==> config.mk <==
export PLATFORM = ihp-sg13g2
export DESIGN_NAME = icache_direct
export DESIGN_NICKNAME = d
export VERILOG_FILES = /design/src/rtl/cpu_types_pkg.sv /design/src/rtl/icache_frames.sv /design/src/rtl/icache_direct.sv
export SDC_FILE = /design/constraint.sdc
export NUM_CORES = 1
export LEC_CHECK = 0
export ABC_CLOCK_PERIOD_IN_PS = 2400
export BUFFER_PORTS_ARGS = -buffer_cell sg13g2_buf_2
export CAP_MARGIN = 10
export CORE_ASPECT_RATIO = 0.75
export CORE_MARGIN = 20
export CORE_UTILIZATION = 45
export DETAILED_ROUTE_END_ITERATION = 6
export PLACE_DENSITY_LB_ADDON = 0.05
export SLEW_MARGIN = 20
export SYNTH_ARGS = -nofsm -noshare
export SYNTH_HDL_FRONTEND = slang
export SYNTH_HIERARCHICAL = 1
export SYNTH_SLANG_ARGS = --single-unit
==> constraint.sdc <==
create_clock -name CLK -period 2.4 [get_ports CLK]
set_input_delay 0.48 -clock CLK [delete_from_list [all_inputs] [get_ports CLK]]
set_output_delay 0.48 -clock CLK [all_outputs]
set_load 0.005 [all_outputs]
==> src/rtl/cpu_types_pkg.sv <==
// Shared CPU type definitions: instruction-cache address view, FSM states
// and geometry constants.
package cpu_types_pkg;

    localparam int ICACHE_SETS = 16;
    localparam int ICACHE_IDXW = $clog2(ICACHE_SETS);
    localparam int ICACHE_TAGW = 32 - ICACHE_IDXW - 2;

    // Packed view of a fetch byte address for the default cache geometry
    typedef struct packed {
        logic [ICACHE_TAGW-1:0] tag;
        logic [ICACHE_IDXW-1:0] idx;
        logic [1:0]             bytoff;
    } icachef_t;

    typedef enum logic {
        IDLE  = 1'b0,
        FETCH = 1'b1
    } icache_state_t;

endpackage

==> src/rtl/icache_frames.sv <==
// Frame storage for the direct-mapped instruction cache: valid/tag/data per
// set, one asynchronous read port and one synchronous write port.
module icache_frames
    import cpu_types_pkg::*;
#(
    parameter int SETS = ICACHE_SETS,
    parameter int IDXW = $clog2(SETS),
    parameter int TAGW = 32 - IDXW - 2
) (
    input  logic            CLK,
    input  logic            RST,
    input  logic [IDXW-1:0] rd_idx,
    output logic            rd_valid,
    output logic [TAGW-1:0] rd_tag,
    output logic [31:0]     rd_data,
    input  logic            wr_en,
    input  logic [IDXW-1:0] wr_idx,
    input  logic [TAGW-1:0] wr_tag,
    input  logic [31:0]     wr_data
);

    logic [SETS-1:0] valid_q, valid_d;
    logic [TAGW-1:0] tag_mem  [SETS];
    logic [31:0]     data_mem [SETS];

    // A fill marks its frame valid; everything else holds
    always_comb begin
        valid_d = valid_q;
        if (wr_en) begin
            valid_d[wr_idx] = 1'b1;
        end
    end

    // Valid bits are the only cache state cleared by reset
    always_ff @(posedge CLK) begin
        if (RST) begin
            valid_q <= '0;
        end else begin
            valid_q <= valid_d;
        end
    end

    // NOTE: tag/data arrays are not reset; the valid bits alone gate their use,
    // which keeps the arrays mappable onto plain RAM.
    always_ff @(posedge CLK) begin
        if (wr_en) begin
            tag_mem[wr_idx]  <= wr_tag;
            data_mem[wr_idx] <= wr_data;
        end
    end

    assign rd_valid = valid_q[rd_idx];
    assign rd_tag   = tag_mem[rd_idx];
    assign rd_data  = data_mem[rd_idx];

endmodule

==> src/rtl/icache_direct.sv <==
// Direct-mapped, read-only instruction cache. Hits return the word in the
// same cycle; a miss fetches one word from memory over iREN/iwait and then
// re-evaluates the request. Optional hit/miss counters are built when
// ICACHE_STATS_EN is defined.
module icache_direct
    import cpu_types_pkg::*;
#(
    parameter int          SETS    = ICACHE_SETS,
    parameter logic [31:0] PC_INIT = 32'h0
) (
    input  logic        CLK,
    input  logic        RST,
    input  logic        imemREN,
    input  logic [31:0] imemaddr,
    output logic        ihit,
    output logic [31:0] imemload,
    output logic        iREN,
    output logic [31:0] iaddr,
    input  logic        iwait,
    input  logic [31:0] iload
`ifdef ICACHE_STATS_EN
    ,
    output logic [31:0] hit_count,
    output logic [31:0] miss_count
`endif
);

    localparam int IDXW = $clog2(SETS);
    localparam int TAGW = 32 - IDXW - 2;

    icache_state_t   state_q, state_d;
    logic [29:0]     fetch_word_q, fetch_word_d;   // word address of the pending fill
    logic            rd_valid;
    logic [TAGW-1:0] rd_tag;
    logic [31:0]     rd_data;
    logic            hit;
    logic            fill_en;
    logic            byte_offset_unused;

    // Byte offset is irrelevant for word fetches
    assign byte_offset_unused = ^imemaddr[1:0];

    icache_frames #(
        .SETS (SETS)
    ) u_frames (
        .CLK      (CLK),
        .RST      (RST),
        .rd_idx   (imemaddr[IDXW+1:2]),
        .rd_valid (rd_valid),
        .rd_tag   (rd_tag),
        .rd_data  (rd_data),
        .wr_en    (fill_en),
        .wr_idx   (fetch_word_q[IDXW-1:0]),
        .wr_tag   (fetch_word_q[29:IDXW]),
        .wr_data  (iload)
    );

    assign hit = (state_q == IDLE) && imemREN && rd_valid
                 && (rd_tag == imemaddr[31:IDXW+2]);

    // Next state, fill control and bus outputs; all default to idle values
    always_comb begin
        state_d      = state_q;
        fetch_word_d = fetch_word_q;
        ihit         = 1'b0;
        imemload     = 32'h0;
        iREN         = 1'b0;
        iaddr        = 32'h0;
        fill_en      = 1'b0;
        unique case (state_q)
            IDLE: begin
                if (hit) begin
                    ihit     = 1'b1;
                    imemload = rd_data;
                end else if (imemREN) begin
                    fetch_word_d = imemaddr[31:2];
                    state_d      = FETCH;
                end
            end
            FETCH: begin
                // Fill target stays fixed even if the datapath squashes
                iREN  = 1'b1;
                iaddr = {fetch_word_q, 2'b00};
                if (!iwait) begin
                    fill_en = !RST;   // a fill landing on reset is discarded
                    state_d = IDLE;
                end
            end
            default: state_d = IDLE;
        endcase
    end

    // NOTE: sequential state uses non-blocking assignments so every flop
    // samples the pre-edge values regardless of statement order.
    always_ff @(posedge CLK) begin
        if (RST) begin
            state_q      <= IDLE;
            fetch_word_q <= PC_INIT[31:2];
        end else begin
            state_q      <= state_d;
            fetch_word_q <= fetch_word_d;
        end
    end

`ifdef ICACHE_STATS_EN
    logic [31:0] hit_count_q, hit_count_d;
    logic [31:0] miss_count_q, miss_count_d;

    // Count IDLE hit cycles and IDLE->FETCH transitions; both wrap naturally
    always_comb begin
        hit_count_d  = hit_count_q + 32'(ihit);
        miss_count_d = miss_count_q
                       + 32'((state_q == IDLE) && (state_d == FETCH));
    end

    // Counter registers, cleared by reset
    always_ff @(posedge CLK) begin
        if (RST) begin
            hit_count_q  <= 32'h0;
            miss_count_q <= 32'h0;
        end else begin
            hit_count_q  <= hit_count_d;
            miss_count_q <= miss_count_d;
        end
    end

    assign hit_count  = hit_count_q;
    assign miss_count = miss_count_q;
`endif

endmodule
==> impl_metrics.csv, run 1 <==
group,metric,value,unit
run_status,status,"complete, but fails checks",
run_status,violations,"fanout limit, setup timing",
sta,finalSetupViolations,33,
logic_synthesis,synth_most_common_cell,"dfrbpq_1",
critical_path,path_class,"input pin to output port",
layout,syn_to_final_growth,19.8,%
placed_design,gp_congestion,0.468,
logic_synthesis,postSynthCellCount,2940,
critical_path,start_kind,"input pin",
logic_synthesis,syn-cell-area,0.0839,mm2
floorplanning,rows,98,
sta,max_slew_margin,81.2,%
logic_synthesis,yosysSeqAreaShare,56.9,%
cts,tritoncts,"built",
sta,tightest_slew,472,ps
cts,root_buffer,"buf_16",
sta,hold_ws,259,ps
power_and_ir_drop,p_per_area,415,mW/mm2
routing,vias,26250,
routing,viasPerCell,5.95,
logic_synthesis,synth_top_area_share,56.9,%
layout,final_cells,4410,
floorplanning,die_area,0.223,mm2
critical_path,worstPathRequired,1920,ps
sta,rsz0062_at_grt,"yes",
floorplanning,coreArea,0.185,mm2
hold_path,hp-class,"input pin to flop",
cts,clkSinkCount,975,
logic_synthesis,synth_warnings,4,
critical_path,timing.critical_path.cells,"buf_4, buf_8, buf_8, mux4_1, a22oi_1, nand2_1, buf_4, xor2_1, nor4_2, nand4_1, buf_4, nor2_2, buf_8, buf_16, buf_2, and2_1, buf_2",
grt,grt_first_pass_wirelength,248,mm
grt,global_route.overflow_total,0,
cts,clockBufferDepth,4,
grt,track_usage,9.77,%
layout,n_antenna_cell,0,
routing,wl_per_cell,38.6,um
logic_synthesis,synth_common_cells,"975 x dfrbpq_1, 958 x mux2_1, 236 x mux4_1",
power_and_ir_drop,power.leakage,6000,nW
placed_design,hpwl,126,mm
placed_design,numPortBuffers,129,
routing,metal2Wirelength,87.8,mm
floorplanning,tap-cell-count,0,
floorplanning,fp.dieH,414,um
sta,fin_skew,18.3,ps
cts,cts_made_buffers,171,
sta,fmax,328,MHz
cts,cts_max_level,5,
floorplanning,start_util,45.5,%
sta,hold_viol,0,
sta,post-route-period-util,127,%
logic_synthesis,synth_area_per_cell,28.5,um2
critical_path,cpMaxStageDelayCell,"mux4_1",
routing,drt_first_iter_violations,1010,
routing,wl,170,mm
critical_path,max_stage_delay,260,ps
placed_design,place_inst,4224,
cts,path_clk_slew,20,ps
logic_synthesis,ys_ff_latch,975,
critical_path,cp.arrival,2570,ps
floorplanning,die_w,539,um
layout,drive_gt1_share,12.3,%
routing,wl_metal3,81.3,mm
logic_synthesis,ys_top_cells_by_area,"dfrbpq_1 57%, mux2_1 21%, mux4_1 11%",
grt,antenna_found_initial,0,
routing,wl_metal4,965,um
critical_path,end_kind,"output port",
routing,remaining_drc_errors,0,
power_and_ir_drop,max-vdd-ir-drop,18.7,mV
job,max_cap_viol_count,0,
routing,ant_nets,0,
critical_path,critPathMaxFanout,8,
floorplanning,io_pins,134,
logic_synthesis,synth_top_cell_by_area,"dfrbpq_1",
layout,final_util,54.5,%
layout,final_nets,4473,
cts,insertion_delay,420,ps
sta,fin_tns_setup,-20060,ps
grt,grt_pass1_vias,29766,
sta,maxSlewViolCount,0,
sta,setup_ws,-648,ps
grt,grt_max_degree,17,
sta,drv_fanout,1,
routing,drt-pass1-iter-count,4,
logic_synthesis,yosysUniqueCellTypes,32,
sta,fin_crit,3050,ps
logic_synthesis,synthFlopType,"dfrbpq_1",
placed_design,post-place-ws,-1050,ps
## final timing paths
check                                              from                   to  slack [ps]  cells after the start
worst min-delay path                              iwait              state_q         260                      3
worst min register to register      u_frames/valid_q[1]  u_frames/valid_q[1]         290                      2
worst max-delay path                        imemaddr[2]         imemload[18]        -650                     17
worst max register to register  u_frames/tag_mem[9][19]      fetch_word_q[3]         270                     16
## layout make-up
cell class / instances / area (um2)
inverter: 18 / 98.0
multi-input combinational: 1597 / 30400
tie: 977 / 7090
clock buffer: 177 / 8030
clock inverter: 1 / 5.44
timing repair buffer: 665 / 7130
sequential: 975 / 47800
fill: 9209 / 84100
## cells in the final DEF, fill, tap and decap left out, drive strengths merged
master and instances:
nor2b 63, tiehi 975, nor2 14, mux4 236
dfrbpq 975, o21ai 13, a21oi 5, nor3 6
nand4 2, xnor2 3, nand3 2, or2 1
inv 19, and2 75, nor4 5, or3 4
tielo 2, a22oi 118, nand3b 4, mux2 958
and4 1, xor2 23, buf 842, nand2 61
nand2b 3
## layer usage
metal | track usage, % | vias up | share of wire, %
Metal2 | 22.3 | 12351 | 52
Metal1 | - | 13727 | -
Metal4 | 0.0370 | 0 | 0.57
Metal5 | 0 | - | 0
Metal3 | 17.1 | 172 | 48
## cells by family (layout without fill, tap and decap cells)
group	Yosys count	in the layout	share of synthesized area (%)
xor gates and xnor gates	26	26	0.450
DFF	975	975	56.9
muxes	1194	1194	31.4
AOI/OAI and AO/OA	136	136	1.72
and+or+nand+nor	241	241	2.56
buffers and inverters	365	861	6.89
other	3	977	0.0259
## state kept, by name (all words and copies together), names as in the netlist
signal	count
state_q	1
u_frames/tag_mem	416
u_frames/valid_q	16
fetch_word_q	30
u_frames/data_mem	512
## critical path, delay by kind of cell
| family | cells | cell delay [ps] |
|---|---|---|
| xor+xnor | 1 | 140 |
| buf+inv | 9 | 890 |
| mux | 1 | 260 |
| compound gates | 1 | 100 |
| simple gates | 5 | 670 |
## where the power goes
| group | internal (mW) | total (mW) | switching [mW] |
|---|---|---|---|
| Sequential | 23.2 | 23.6 | 0.338 |
| Clock | 10.7 | 16.0 | 5.22 |
| Combinational | 1.24 | 2.18 | 0.937 |
| Total | 35.2 | 41.7 | 6.49 |
## per-stage QoR
step	instance area (um2)	power [mW]
floorplan	91600	25.3
global placement	92000	25.8
detailed placement	92000	25.9
CTS	100000	41.8
global route	101000	42.7
finish	101000	41.7
## repair_timing
item                       CTS  global route
hold endpoints to repair     0             0
cloned                       0             0
gates resized for setup     23            17
pin swaps                   16             9
setup endpoints to repair   64            97
hold buffers                 0             0
setup buffers                6             3
Note: power is estimated with default switching activity, not from simulation.
==> run 2: changes to the inputs <==
--- a/config.mk
+++ b/config.mk
@@ -13,6 +13,7 @@
 export CORE_UTILIZATION = 45
 export DETAILED_ROUTE_END_ITERATION = 6
 export PLACE_DENSITY_LB_ADDON = 0.05
+export RECOVER_POWER = 25
 export SLEW_MARGIN = 20
 export SYNTH_ARGS = -nofsm -noshare
 export SYNTH_HDL_FRONTEND = slang
==> run 2 against run 1 <==
Compared with the run above: the run still ends with fanout limit, setup timing unresolved; die area unchanged; clock skew hardly changed; hold slack barely moved; final cell count unchanged; worst setup slack improved by 22 ps.
==> impl_metrics.csv, run 2 (same netlist as run 1, synthesis figures left out) <==
group,metric,value,unit
layout,n_antenna_cell,0,
placed_design,gp_congestion,0.468,
routing,viasPerCell,5.97,
floorplanning,start_util,45.5,%
placed_design,place_inst,4224,
grt,global_route.overflow_total,0,
critical_path,critPathMaxFanout,8,
cts,path_clk_slew,20,ps
cts,cts_made_buffers,171,
critical_path,worstRegToRegCells,10,
critical_path,path_class,"input pin to output port",
layout,top_register,"u_frames/data_mem",
sta,post-route-period-util,126,%
layout,drive_gt1_share,10.6,%
routing,wl_per_cell,38.6,um
layout,reg_top3,"u_frames/data_mem: 512 flops, u_frames/tag_mem: 416 flops, fetch_word_q: 30 flops",
routing,ant_nets,0,
cts,clockBufferDepth,4,
sta,fmax,331,MHz
critical_path,timing.critical_path.cells,"buf_4, buf_8, buf_8, mux4_1, a22oi_1, nand2_1, buf_4, xor2_1, nor4_2, nand4_1, buf_4, nor2_2, buf_8, buf_16, buf_2, and2_1, buf_2",
floorplanning,die_w,539,um
routing,drt-pass1-iter-count,4,
floorplanning,rows,98,
grt,grt_pass1_vias,29766,
critical_path,end_kind,"output port",
floorplanning,tap-cell-count,0,
floorplanning,fp.dieH,414,um
routing,wl,170,mm
grt,grt_max_degree,17,
sta,rsz0062_at_grt,"yes",
layout,final_nets,4473,
cts,tritoncts,"built",
critical_path,worstPathRequired,1920,ps
hold_path,holdPathStages,3,
sta,fin_crit,3030,ps
grt,grt_first_pass_wirelength,248,mm
sta,setup_ws,-625,ps
placed_design,numPortBuffers,129,
run_status,status,"complete, but fails checks",
job,max_cap_viol_count,0,
grt,track_usage,9.77,%
power_and_ir_drop,power.leakage,6000,nW
sta,maxSlewViolCount,0,
routing,drt_first_iter_violations,967,
sta,tightest_slew,902,ps
grt,grt_busiest_layer,"Metal2",
critical_path,start_kind,"input pin",
layout,syn_to_final_growth,19.3,%
power_and_ir_drop,p_per_area,416,mW/mm2
critical_path,max_stage_delay,250,ps
layout,fillers,9266,
sta,max_slew_margin,64.0,%
hold_path,hp-class,"input pin to flop",
layout,final_cells,4410,
routing,remaining_drc_errors,0,
sta,fin_skew,18.4,ps
layout,largest_reg_flops,512,
sta,hold_viol,0,
layout,mostFrequentLayoutCells,"975 x dfrbpq_1, 975 x tiehi, 958 x mux2_1",
grt,antenna_found_initial,0,
run_status,violations,"fanout limit, setup timing",
layout,final_cell_area,0.100,mm2
placed_design,hpwl,126,mm
floorplanning,io_pins,134,
sta,finalSetupViolations,41,
cts,cts_max_level,5,
critical_path,cp.arrival,2550,ps
grt,grtUsagemetal3,17.1,%
routing,vias,26310,
floorplanning,coreArea,0.185,mm2
cts,root_buffer,"buf_16",
critical_path,cpMaxStageDelayCell,"mux4_1",
grt,grtUsagemetal2,22.3,%
sta,drv_fanout,1,
placed_design,dpl-instance-area,0.0920,mm2
grt,use_metal4,0.0370,%
floorplanning,die_area,0.223,mm2
cts,insertion_delay,420,ps
power_and_ir_drop,max-vdd-ir-drop,12.6,mV
cts,ctsHoldBuffers,0,
cts,clkSinkCount,975,
[run 2: cell count changes in the layout (fill, tap and decap cells not counted), moves of 5 or more]
cell / previous run / this run
buf_1: 318 / 382
buf_2: 231 / 189
buf_8: 60 / 48
buf_4: 40 / 30
nor2_1: 7 / 12
nor2_2: 7 / 2
[run 2: per-stage QoR]
stage	setup slack, ps	power [mW]	utilization [%]	TNS (ps)	hold WS (ps)
after floorplan	0.796	25.3	-	0	267
after global placement	-1080	25.8	49.9	-63310	285
after detailed placement	-1050	25.9	49.9	-59090	287
after CTS	-708	41.8	54.4	-21710	140
after global routing	-791	42.7	54.2	-61540	161
final	-625	41.7	54.2	-19450	260
[run 2: final timing paths]
| path | startpoint | to | slack, ps |
|---|---|---|---|
| setup / recovery | imemaddr[2] | imemload[18] | -630 |
| hold / removal | iwait | state_q | 260 |
| setup reg to reg | state_q | u_frames/data_mem[8][6] | -20 |
| hold reg to reg | u_frames/valid_q[1] | u_frames/valid_q[1] | 290 |
[run 2: final cells by class]
class / count / area, um2 / share of cell area [%]
clock buffers: 177 / 8030 / 8.02
clock inverters: 1 / 5.44 / 0.00544
inverters: 18 / 98.0 / 0.0979
multi-input cells: 1597 / 30400 / 30.3
flip-flops and latches: 975 / 47800 / 47.7
tie cells: 977 / 7090 / 7.08
repair buffers: 665 / 6780 / 6.77
[run 2: per-layer routing]
| metal | up-vias | wire [um] |
|---|---|---|
| Metal5 | - | 0 |
| Metal2 | 12431 | 87600 |
| Metal4 | 0 | 882 |
| Metal3 | 155 | 81500 |
| Metal1 | 13724 | - |
[run 2: power by group]
part           total [mW]  switching [mW]  internal [mW]
logic                2.17           0.935           1.23
registers            23.6           0.337           23.2
clock network        16.0            5.22           10.7
total                41.7            6.49           35.2
[run 2: what timing repair did]
item,4_1_cts,5_1_grt
setup endpoints to repair,64,97
pin swaps,16,9
resized for setup,23,17
setup buffers,6,3
[run 2: critical path: cells and delay by family]
family / cells / cell delay (ps)
xor+xnor: 1 / 140
buf+inv: 9 / 890
mux: 1 / 250
compound gates: 1 / 100
simple gates: 5 / 670
==> run 3: changes to the inputs <==
--- a/config.mk
+++ b/config.mk
@@ -14,6 +14,7 @@
 export DETAILED_ROUTE_END_ITERATION = 6
 export PLACE_DENSITY_LB_ADDON = 0.05
 export RECOVER_POWER = 25
+export SKIP_CTS_REPAIR_TIMING = 1
 export SLEW_MARGIN = 20
 export SYNTH_ARGS = -nofsm -noshare
 export SYNTH_HDL_FRONTEND = slang
==> run 3 against run 2 <==
Compared with the run above: the flow still finishes with violations (fanout limit, setup timing); worst setup slack got worse by 1.3 ps; register-to-register slack improved by 20 ps; sequential share of layout area barely moved; power barely moved; critical path depth rose by 1; highest routed layer unchanged; final cell count barely moved; count of clock-buffer cells in the layout did not move; non-clock buffer count rose by 3; largest cell class unchanged.
==> impl_metrics.csv, run 3 (same netlist as run 1, synthesis figures left out) <==
group,metric,value,unit
placed_design,gp_congestion,0.468,
layout,largest_reg_flops,512,
hold_path,hold_path.startpoint,"iwait",
layout,top_register,"u_frames/data_mem",
critical_path,timing.critical_path.cells,"buf_4, buf_8, buf_8, buf_16, buf_1, mux4_1, a22oi_1, nand2_1, xor2_1, nor4_2, nand4_1, buf_2, nor2_2, buf_8, buf_16, buf_2, and2_1, buf_2",
layout,mostFrequentLayoutCells,"975 x dfrbpq_1, 975 x tiehi, 958 x mux2_1",
hold_path,holdPathStages,3,
routing,viasPerCell,5.95,
critical_path,crit-reg2reg-launch,"state_q",
critical_path,cp.arrival,2550,ps
critical_path,r2r_slack,0,ps
sta,tightest_slew,873,ps
critical_path,max_stage_delay,230,ps
floorplanning,start_util,45.5,%
floorplanning,io_pins,134,
critical_path,crit_family,"buffers and inverters",
layout,drive_gt1_share,10.6,%
cts,clkSinkCount,975,
routing,drt_first_iter_violations,1012,
sta,fin_tns_setup,-19460,ps
critical_path,start_kind,"input pin",
placed_design,hpwl,126,mm
sta,post-route-period-util,126,%
critical_path,rr_endpoint,"u_frames/data_mem[8][6]",
critical_path,path_class,"input pin to output port",
layout,final_cells,4413,
layout,reg_top3,"u_frames/data_mem: 512 flops, u_frames/tag_mem: 416 flops, fetch_word_q: 30 flops",
power_and_ir_drop,seqPwrFrac,56.5,%
layout,n_antenna_cell,0,
floorplanning,fp.dieH,414,um
run_status,violations,"fanout limit, setup timing",
sta,fin_skew,20.8,ps
routing,remaining_drc_errors,0,
grt,track_usage,9.76,%
routing,wl,170,mm
sta,max_slew_margin,65.2,%
power_and_ir_drop,power.leakage,6000,nW
grt,grt_pass1_vias,29723,
floorplanning,die_w,539,um
grt,antenna_found_initial,0,
floorplanning,tap-cell-count,0,
critical_path,cpMaxStageDelayCell,"mux4_1",
floorplanning,coreArea,0.185,mm2
critical_path,worstRegToRegCells,10,
power_and_ir_drop,pwr-share-comb,5.2,%
sta,rsz0062_at_grt,"yes",
power_and_ir_drop,p_sw,6.48,mW
routing,wl_per_cell,38.5,um
power_and_ir_drop,intPower,35.2,mW
layout,syn_to_final_growth,19.3,%
job,max_cap_viol_count,0,
sta,hold_viol,0,
critical_path,worstPathRequired,1920,ps
sta,fmax,330,MHz
floorplanning,die_area,0.223,mm2
critical_path,end_kind,"output port",
layout,final_nets,4476,
hold_path,min_to,"state_q",
layout,final_util,54.2,%
cts,insertion_delay,420,ps
sta,drv_fanout,1,
hold_path,hp-class,"input pin to flop",
power_and_ir_drop,power,41.7,mW
cts,tritoncts,"built",
sta,finalSetupViolations,34,
cts,path_clk_slew,20,ps
cts,cts_made_buffers,171,
grt,grt_first_pass_wirelength,248,mm
sta,maxSlewViolCount,0,
grt,grt_max_degree,17,
sta,fin_crit,3030,ps
layout,fillers,9271,
cts,root_buffer,"buf_16",
cts,clockBufferDepth,4,
grt,global_route.overflow_total,0,
power_and_ir_drop,max-vdd-ir-drop,12.6,mV
power_and_ir_drop,p_per_area,416,mW/mm2
placed_design,numPortBuffers,129,
run_status,status,"complete, but fails checks",
layout,final_cell_area,0.100,mm2
floorplanning,rows,98,
routing,vias,26246,
critical_path,crit_buf_inv,10,
routing,drt-pass1-iter-count,4,
routing,ant_nets,0,
placed_design,place_inst,4224,
placed_design,dpl-instance-area,0.0920,mm2
critical_path,critPathMaxFanout,8,
power_and_ir_drop,switching_share,15.6,%
cts,cts_max_level,5,
sta,setup_ws,-627,ps
power_and_ir_drop,pwr-share-clk,38.3,%
## run 3: worst max path at each step
stage                      from            to  cells past startpoint
global placement    imemaddr[4]  imemload[30]                     19
detailed placement  imemaddr[4]  imemload[29]                     19
CTS                 imemaddr[4]  imemload[29]                     19
finish              imemaddr[2]  imemload[18]                     18
global route        imemaddr[4]   imemload[0]                     19
floorplan           imemaddr[4]  imemload[22]                     11
## run 3: layout make-up
class                      instances  area [um2]  area share (%)
clock inverter                     1        5.44         0.00544
timing repair buffer             668        6760            6.75
tie                              977        7090            7.08
multi-input combinational       1597       30400            30.3
clock buffer                     177        8030            8.02
inverter                          18        98.0          0.0979
sequential                       975       47800            47.7
## run 3: worst min-delay path, cell delays in order
cell     delay (ps)
buf_2            60
nand2_1          40
a21oi_1          50
## run 3: power by group through the flow
stage / Combinational (mW) / Sequential, mW / Clock, mW
after floorplan: 1.68 / 23.6 / 0
after CTS: 2.15 / 23.6 / 16.1
after global routing: 2.36 / 23.6 / 16.7
final: 2.17 / 23.6 / 15.9
after detailed placement: 2.13 / 23.7 / 0
after global placement: 2.10 / 23.7 / 0
## run 3: per-stage QoR
stage,hold WS (ps),setup slack [ps]
2_1_floorplan,267,0.796
3_3_place_gp,285,-1080
3_5_place_dp,287,-1050
4_1_cts,140,-1060
5_1_grt,161,-787
6_report,259,-627
## run 3: routing by layer
| metal | routed length [um] | global-route usage, % | part of all wire (%) |
|---|---|---|---|
| Metal2 | 87500 | 22.3 | 51 |
| Metal3 | 81400 | 17.1 | 48 |
| Metal4 | 1130 | 0.0370 | 0.67 |
| Metal5 | 0 | 0 | 0 |
